$ cat config.mk
export PLATFORM = ihp-sg13g2
export DESIGN_NAME = pipe_stage_reg
export DESIGN_NICKNAME = d
export VERILOG_FILES = /design/src/rtl/pipe_stage_reg.sv
export SDC_FILE = /design/constraint.sdc
export NUM_CORES = 1
export LEC_CHECK = 0
export BUFFER_PORTS_ARGS = -buffer_cell sg13g2_buf_2
export CORE_UTILIZATION = 50
export DETAILED_ROUTE_END_ITERATION = 12
export PLACE_DENSITY = 0.82
export SLEW_MARGIN = 20
export SYNTH_ARGS = -nofsm -noshare
export SYNTH_HDL_FRONTEND = slang
export SYNTH_SLANG_ARGS = --single-unit
$ cat constraint.sdc
create_clock -name clk -period 1.46 [get_ports clk]
set_clock_uncertainty 0.2 [all_clocks]
set_input_delay 0.219 -clock clk [delete_from_list [all_inputs] [get_ports clk]]
set_output_delay 0.219 -clock clk [all_outputs]
set_load 0.01 [all_outputs]
$ cat src/rtl/pipe_stage_reg.sv
// pipe_stage_reg: generic inter-stage pipeline register with a valid/ready
// handshake, synchronous flush, an optional two-entry skid mode and
// saturating stall/bubble performance counters.
module pipe_stage_reg #(
  parameter int CTRL_W = 3,
  parameter int DATA_W = 133,
  parameter int SKID   = 0,
  parameter int CNT_W  = 16
) (
  input  logic              clk,
  input  logic              rst,
  input  logic              flush,
  input  logic              in_valid,
  output logic              in_ready,
  input  logic [CTRL_W-1:0] in_ctrl,
  input  logic [DATA_W-1:0] in_data,
  output logic              out_valid,
  input  logic              out_ready,
  output logic [CTRL_W-1:0] out_ctrl,
  output logic [DATA_W-1:0] out_data,
  output logic [CNT_W-1:0]  stall_cnt,
  output logic [CNT_W-1:0]  bubble_cnt
);

  localparam bit USE_SKID = (SKID != 0);

  // ST_ONE doubles as FULL when the skid register is not in use
  typedef enum logic [1:0] {
    ST_EMPTY = 2'd0,
    ST_ONE   = 2'd1,
    ST_TWO   = 2'd2
  } state_t;

  state_t            state_q, state_d;
  logic [CTRL_W-1:0] main_ctrl_q, main_ctrl_d;
  logic [DATA_W-1:0] main_data_q, main_data_d;
  logic [CTRL_W-1:0] skid_ctrl_q, skid_ctrl_d;
  logic [DATA_W-1:0] skid_data_q, skid_data_d;
  logic              in_ready_q, in_ready_d;
  logic [CNT_W-1:0]  stall_cnt_q, stall_cnt_d;
  logic [CNT_W-1:0]  bubble_cnt_q, bubble_cnt_d;

  logic              accept;
  logic              drain;

  assign out_valid  = (state_q != ST_EMPTY);
  // Skid mode takes in_ready straight from a flop; otherwise it looks through to out_ready
  assign in_ready   = USE_SKID ? in_ready_q : (!out_valid || out_ready);
  // A squashed or empty slot never presents enables downstream
  assign out_ctrl   = out_valid ? main_ctrl_q : '0;
  assign out_data   = main_data_q;
  assign stall_cnt  = stall_cnt_q;
  assign bubble_cnt = bubble_cnt_q;

  // A beat offered alongside flush is dropped, so flush masks the accept
  assign accept = in_valid && in_ready && !flush;
  assign drain  = out_valid && out_ready;

  // Next-state and storage steering: flush empties everything but keeps the data
  always_comb begin
    state_d     = state_q;
    main_ctrl_d = main_ctrl_q;
    main_data_d = main_data_q;
    skid_ctrl_d = skid_ctrl_q;
    skid_data_d = skid_data_q;
    if (flush) begin
      state_d = ST_EMPTY;
    end else begin
      case (state_q)
        ST_EMPTY: begin
          if (accept) begin
            main_ctrl_d = in_ctrl;
            main_data_d = in_data;
            state_d     = ST_ONE;
          end
        end
        ST_ONE: begin
          if (accept && (drain || !USE_SKID)) begin
            main_ctrl_d = in_ctrl;
            main_data_d = in_data;
          end else if (accept) begin
            skid_ctrl_d = in_ctrl;
            skid_data_d = in_data;
            state_d     = ST_TWO;
          end else if (drain) begin
            state_d = ST_EMPTY;
          end
        end
        ST_TWO: begin
          if (drain) begin
            main_ctrl_d = skid_ctrl_q;
            main_data_d = skid_data_q;
            state_d     = ST_ONE;
          end
        end
        default: begin
          state_d = ST_EMPTY;
        end
      endcase
    end
    in_ready_d = (state_d != ST_TWO);
  end

  // Saturating performance counters driven by the pre-edge handshake signals
  always_comb begin
    stall_cnt_d  = stall_cnt_q;
    bubble_cnt_d = bubble_cnt_q;
    if (out_valid && !out_ready && (stall_cnt_q != {CNT_W{1'b1}})) begin
      stall_cnt_d = stall_cnt_q + {{(CNT_W-1){1'b0}}, 1'b1};
    end
    if (!out_valid && out_ready && (bubble_cnt_q != {CNT_W{1'b1}})) begin
      bubble_cnt_d = bubble_cnt_q + {{(CNT_W-1){1'b0}}, 1'b1};
    end
  end

  // State, storage and counter registers with synchronous reset
  always_ff @(posedge clk) begin
    if (rst) begin
      state_q      <= ST_EMPTY;
      main_ctrl_q  <= '0;
      main_data_q  <= '0;
      skid_ctrl_q  <= '0;
      skid_data_q  <= '0;
      in_ready_q   <= 1'b1;
      stall_cnt_q  <= '0;
      bubble_cnt_q <= '0;
    end else begin
      state_q      <= state_d;
      main_ctrl_q  <= main_ctrl_d;
      main_data_q  <= main_data_d;
      skid_ctrl_q  <= skid_ctrl_d;
      skid_data_q  <= skid_data_d;
      in_ready_q   <= in_ready_d;
      stall_cnt_q  <= stall_cnt_d;
      bubble_cnt_q <= bubble_cnt_d;
    end
  end

endmodule

==> summary.txt, run 1 <==
Status
  • Status: finished, violations left
  • Failing checks: fanout limit

Die
  • Chip height: 200 um
  • Die Wd: 200 um
  • Area of the core: 26800 um2
  • Initial core utilization: 0.510
  • Die area: 40100 um2
  • Rows: 43
  • Ports: 311
  • N_taps: 0

Pwr
  • Power Internal: 10.3 mW
  • Total power: 12.5 mW
  • Switching power: 2.18 mW
  • Power per cell area: 558 nW/um2
  • Leakage power total: 503 nW
  • Comb power frac: 0.083
  • Reg power frac: 0.526
  • Switch share: 0.175
  • Clock share of power: 0.391
  • Peak VDD IR: 25.8 mV

Finish
  • N_diodes: 0
  • Most frequent cells in the layout: buf_2, nand2_1, tiehi, dfrbpq_1, a21oi_1
  • Nets: 1682
  • Final non-filler cell total: 1548
  • Most common cell after layout, fill and taps aside: buf_2
  • Area of the multi-input gates: 4840 um2
  • FILL cells: 856
  • Layout cell share with drive strength beyond 1: 0.271
  • Register Area: 8280 um2
  • P&R area growth vs syn: 63.7%

Timing
  • Least-Margin Pin Slew: 216 ps
  • Min Tclk post-route: 1430 ps
  • Fmax: 700 MHz
  • Unrepaired setup endpoints after global routing: true
  • Final Cycle Share: 0.979
  • Fin. Hold Viols: 0
  • Worst hold margin: 66.5 ps
  • Max-fanout violation count: 1
  • Fin. max-slew vios: 0
  • Slew headroom: 0.914
  • # setup viols final: 0

Worst setup path
  • WP data arrival: 1480 ps
  • CP max-delay cell: or4_1
  • Critical Path Max Stage Delay: 280 ps
  • Crit path max fanout: 4
  • Family with the most delay on the worst path: simple AND/OR/NAND/NOR gates
  • Crit end category: flip-flop
  • Cells along the critical path: nand4_1 -> buf_1 -> or4_1 -> nor3_1 -> mux2_1
  • Critical Path RT: 1510 ps
  • Setup CP Type: flip-flop to flip-flop
  • Worst path bufs/invs: 1
  • Worst setup SP type: flip-flop

CTS
  • Clock buffer depth: 3
  • Htree depth: 5
  • CTS tree: done
  • Clk Tree Root Cell: buf_8
  • CTS clk-pin slew, worst paths: 30 ps
  • Number of CTS-inserted buffers: 49
  • Clock Latency Late Sink: 370 ps
  • CTS Sinks: 169

Logic synthesis
  • Yosys Warn Count: 1
  • Syn avg cell area: 17.0 um2
  • Sequential share of the synthesized area: 0.606
  • Mapped cell area: 13700 um2
  • Synth Instances: 804
  • FF+latch count, synth: 169
  • Netlist cell types: 30

Global route
  • Vias in the first global route: 8577
  • Largest net degree at the start of global routing: 17
  • Global-route usage over all layers: 0.148
  • First-pass GRT wire length: 66200 um
  • Total gr overflow: 0
  • Initial antenna violation count: 0

Drt
  • # DRC: 0
  • 1st-iter DRT viols: 758
  • Via count: 8844
  • 1st-pass router iterations: 4
  • WL/cell: 29.6 um
  • Vias/cell: 5.71
  • ANT nets after route: 0
  • Final wirelength: 45800 um

Place
  • HPWL Detailed: 28400 um
  • RD Place Congestion: 0.550
  • Port bufs: 310
  • Placed Cells: 1339

Hold path
  • HP Class: primary input to flip-flop

Job
  • Total of max-cap violations: 0
[stage by stage]
step	util	TNS [ps]	instance area, um2	setup WS, ps
after global placement	0.684	-266	18300	-35.3
final	0.835	0	22400	30.9
after detailed placement	0.684	-2830	18300	-120
after floorplan	-	0	14900	91.3
after global routing	0.835	-31.1	22400	-28.5
after CTS	0.830	0	22200	23.5
[registers in the layout (all words and copies together) (netlist names)]
signal / flops
out_data: 133
bubble_cnt: 16
stall_cnt: 16
main_ctrl_q: 3
state_q: 1
[Yosys cell counts]
| cell type | number | area (um2) |
|---|---|---|
| nand2_1 | 281 | 2040 |
| dfrbpq_1 | 169 | 8280 |
| a21oi_1 | 151 | 1370 |
| buf_1 | 33 | 240 |
| nor2_1 | 23 | 167 |
| buf_2 | 20 | 181 |
| nor3_1 | 20 | 181 |
| inv_1 | 17 | 92.5 |
| mux2_1 | 13 | 236 |
| nor2b_1 | 13 | 118 |
| nand3_1 | 11 | 99.8 |
| nand4_1 | 10 | 109 |
| o21ai_1 | 7 | 63.5 |
| and2_1 | 6 | 54.4 |
| nand3b_1 | 4 | 50.8 |
| a221oi_1 | 3 | 43.5 |
| nor4_2 | 3 | 65.3 |
| or3_1 | 3 | 38.1 |
| and4_1 | 2 | 29.0 |
| buf_8 | 2 | 47.2 |
| nor4_1 | 2 | 21.8 |
| or2_1 | 2 | 18.1 |
| or4_1 | 2 | 29.0 |
| and3_1 | 1 | 12.7 |
| buf_4 | 1 | 14.5 |
| nand2b_1 | 1 | 9.07 |
| nor2_2 | 1 | 10.9 |
| nor2b_2 | 1 | 12.7 |
| nor3_2 | 1 | 16.3 |
| tiehi | 1 | 7.26 |
[per-layer routing]
layer / GRT usage / wire [um]
Metal2: 0.401 / 24400
Metal3: 0.193 / 17200
Metal4: 0.0204 / 4030
Metal5: 0.000531 / 159
[cell families after synthesis]
family	Yosys count	share of synthesized area
buffers and inverters	73	0.0421
AOI/OAI and AO/OA	161	0.108
DFF	169	0.606
other	1	0.000531
muxes	13	0.0173
and+or+nand+nor	387	0.226
[worst paths after layout]
kind	start	to	slack, ps	cells after the start
setup / recovery	bubble_cnt[7]$_SDFFE_PP0P_	bubble_cnt[12]$_SDFFE_PP0P_	30	5
hold / removal	in_valid	out_data[58]$_SDFFE_PP0P_	70	6
setup reg to reg	bubble_cnt[7]$_SDFFE_PP0P_	bubble_cnt[12]$_SDFFE_PP0P_	30	5
hold reg to reg	out_data[39]$_SDFFE_PP0P_	out_data[39]$_SDFFE_PP0P_	90	2
[worst register-to-register path, stage delays in order, from the launching register on]
cell and delay (ps):
dfrbpq_1 190, nand4_1 100, buf_1 140, or4_1 280
nor3_1 190, mux2_1 210
[what timing repair did]
| action | 4_1_cts | 5_1_grt |
|---|---|---|
| hold buffers | 143 | 0 |
| resized for setup | 1 | 19 |
| setup buffers | 2 | 6 |
| endpoints found under the setup margin | 10 | 122 |
| gates cloned | 0 | 0 |
| hold endpoints to repair | 141 | 0 |
| pin swaps | 1 | 4 |
[final cells by class]
cell class              count  share of cell area
multi-input cells         561               0.217
flip-flops and latches    169               0.371
inverters                  17             0.00422
clock inverters             9             0.00219
repair buffers            574               0.284
clock buffers              49              0.0673
tie cells                 169              0.0549
[power groups by stage]
stage / sequential, mW / clock [mW] / combinational [mW]
CTS: 6.54 / 4.81 / 0.953
detailed placement: 6.60 / 0 / 0.709
global placement: 6.59 / 0 / 0.693
finish: 6.56 / 4.87 / 1.04
floorplan: 6.62 / 0 / 0.270
global route: 6.56 / 5.07 / 1.11
(Power assumes the default switching activity.)
==> run 2: changes to the inputs <==
Settings changed: CAP_MARGIN set to 5.
Clock period 1.46 ns to 1.6 ns, I/O delays scaled along.
==> run 2 against run 1 <==
The run still ends with fanout limit unresolved. Design area down 1.9%. Power down 9.1%. First-iteration DRC count down 6.5%. Via count down 2.7%. Setup slack worse by 6.6 ps. Clock-buffer cell count unchanged. Flip-flop and latch count unchanged. Combinational power down 12%. Sequential power down 8.8%. Critical path type is now primary input to flip-flop. Hold slack better by 30 ps.
==> summary.txt, run 2 (synthesis results as in run 1) <==
Status
  • Status: finished, violations left
  • Failing checks: fanout limit

Pwr
  • Reg power frac: 0.528
  • Comb power frac: 0.081
  • Clock share of power: 0.391
  • Switching power: 1.97 mW
  • Leakage power total: 516 nW
  • Peak VDD IR: 10.8 mV
  • Total power: 11.3 mW
  • Switch share: 0.173
  • Power per cell area: 516 nW/um2
  • Power Internal: 9.36 mW

Drt
  • ANT nets after route: 0
  • 1st-iter DRT viols: 709
  • Vias/cell: 5.66
  • Final wirelength: 44400 um
  • Via count: 8603
  • # DRC: 0
  • 1st-pass router iterations: 5
  • WL/cell: 29.2 um

CTS
  • Clock Latency Late Sink: 370 ps
  • CTS Sinks: 169
  • Htree depth: 5
  • Number of CTS-inserted buffers: 49
  • Clk Tree Root Cell: buf_8
  • CTS tree: done
  • CTS clk-pin slew, worst paths: 30 ps
  • Clock buffer depth: 3

Die
  • Ports: 311
  • Initial core utilization: 0.510
  • Rows: 43
  • Die Wd: 200 um
  • Die area: 40100 um2
  • N_taps: 0
  • Area of the core: 26800 um2
  • Chip height: 200 um

Hold path
  • HP Class: flip-flop to flip-flop
  • Hold Path Origin: out_data[4]$_SDFFE_PP0P_
  • Hold path depth: 2
  • WHS Endpoint: out_data[4]$_SDFFE_PP0P_

Job
  • Total of max-cap violations: 0

Worst setup path
  • R2R Path End: out_data[86]$_SDFFE_PP0P_
  • WP data arrival: 1610 ps
  • Critical Path RT: 1630 ps
  • Reg2reg path depth: 8
  • Cells along the critical path: dlygate4sd3_1 -> buf_2 -> nor2b_2 -> inv_1 -> nand3b_1 -> buf_4 -> buf_4 -> buf_2 -> nand2_1 -> a21oi_1
  • Worst setup SP type: primary input
  • Crit end category: flip-flop
  • Critical Path Max Stage Delay: 370 ps
  • CP max-delay cell: dlygate4sd3_1
  • Worst R2R Start: state_q[0]$_SDFFE_PP0P_
  • FF-to-FF setup slack: 110 ps
  • Crit path max fanout: 8
  • Setup CP Type: primary input to flip-flop

Global route
  • First-pass GRT wire length: 64500 um
  • Vias in the first global route: 8408
  • Initial antenna violation count: 0
  • Largest net degree at the start of global routing: 17
  • Total gr overflow: 0
  • Global-route usage over all layers: 0.144

Timing
  • # setup viols final: 0
  • Least-Margin Pin Slew: 342 ps
  • Final Cycle Share: 0.985
  • Max-fanout violation count: 1
  • Fin. max-slew vios: 0
  • Slew headroom: 0.864
  • Fin. Hold Viols: 0
  • Fmax: 635 MHz
  • Min Tclk post-route: 1580 ps
  • Setup TNS: 0 ps

Finish
  • N_diodes: 0
  • Layout cell share with drive strength beyond 1: 0.262
  • Number of flip-flops in the largest register: 133
  • Most frequent cells in the layout: buf_2, nand2_1, dfrbpq_1, tiehi, a21oi_1
  • Nets: 1654
  • Util after Layout: 0.820
  • FILL cells: 886
  • P&R area growth vs syn: 60.6%
  • Most common cell after layout, fill and taps aside: buf_2

Place
  • RD Place Congestion: 0.550
  • HPWL Detailed: 27200 um
  • Port bufs: 310
-- run 2: worst max path at each step --
| stage | start | endpoint | slack [ps] | cells past startpoint |
|---|---|---|---|---|
| 2_1_floorplan | state_q[0]$_SDFFE_PP0P_ | stall_cnt[9]$_SDFFE_PP0P_ | 230 | 6 |
| 3_3_place_gp | out_ready | out_data[66]$_SDFFE_PP0P_ | 70 | 8 |
| 3_5_place_dp | out_ready | out_data[60]$_SDFFE_PP0P_ | 50 | 8 |
| 4_1_cts | out_ready | out_data[75]$_SDFFE_PP0P_ | 50 | 9 |
| 5_1_grt | out_ready | out_data[86]$_SDFFE_PP0P_ | -4 | 10 |
| 6_report | out_ready | out_data[86]$_SDFFE_PP0P_ | 20 | 10 |
-- run 2: worst max-delay path: cells and delay by family --
kind,cells,cell delay (ps)
buf+inv,6,950
compound gates,1,120
simple gates,3,290
-- run 2: through the flow --
step,hold slack [ps],cells,setup slack (ps),cell area [um2]
floorplan,76.4,972,231,14900
global placement,84.6,1321,70.5,18000
detailed placement,88.0,1321,49.8,18000
CTS,96.8,1519,51.9,21900
global route,110,1520,-3.92,21900
finish,96.9,1520,24.3,21900
-- run 2: final cells by class --
type | instances | area, um2 | area share
Clock buffer | 49 | 1500 | 0.0686
Clock inverter | 9 | 49.0 | 0.00223
Inverter | 17 | 92.5 | 0.00422
Multi-Input combinational cell | 561 | 4810 | 0.219
Sequential cell | 169 | 8280 | 0.377
Tie cell | 169 | 1230 | 0.0559
Timing Repair Buffer | 546 | 5970 | 0.272
-- run 2: timing repair --
| action | CTS | global route |
|---|---|---|
| setup endpoints to repair | 0 | 69 |
| hold endpoints to repair | 141 | 0 |
| hold buffers | 140 | 0 |
| resized for setup | 0 | 14 |
| setup buffers | 0 | 1 |
-- run 2: metal layers --
layer | track usage | part of all wire | vias up | wire [um]
Metal4 | 0.0270 | 0.096 | 10 | 4260
Metal1 | - | - | 4050 | -
Metal2 | 0.379 | 0.52 | 4056 | 23200
Metal3 | 0.190 | 0.38 | 487 | 16900
Metal5 | 0 | 0.00072 | - | 32
-- run 2: power groups by stage --
stage	Sequential (mW)	Combinational [mW]	Clock, mW
after floorplan	6.04	0.246	0
after global placement	6.01	0.608	0
after detailed placement	6.02	0.622	0
after CTS	5.97	0.841	4.40
after global routing	5.98	0.979	4.62
final	5.98	0.916	4.43
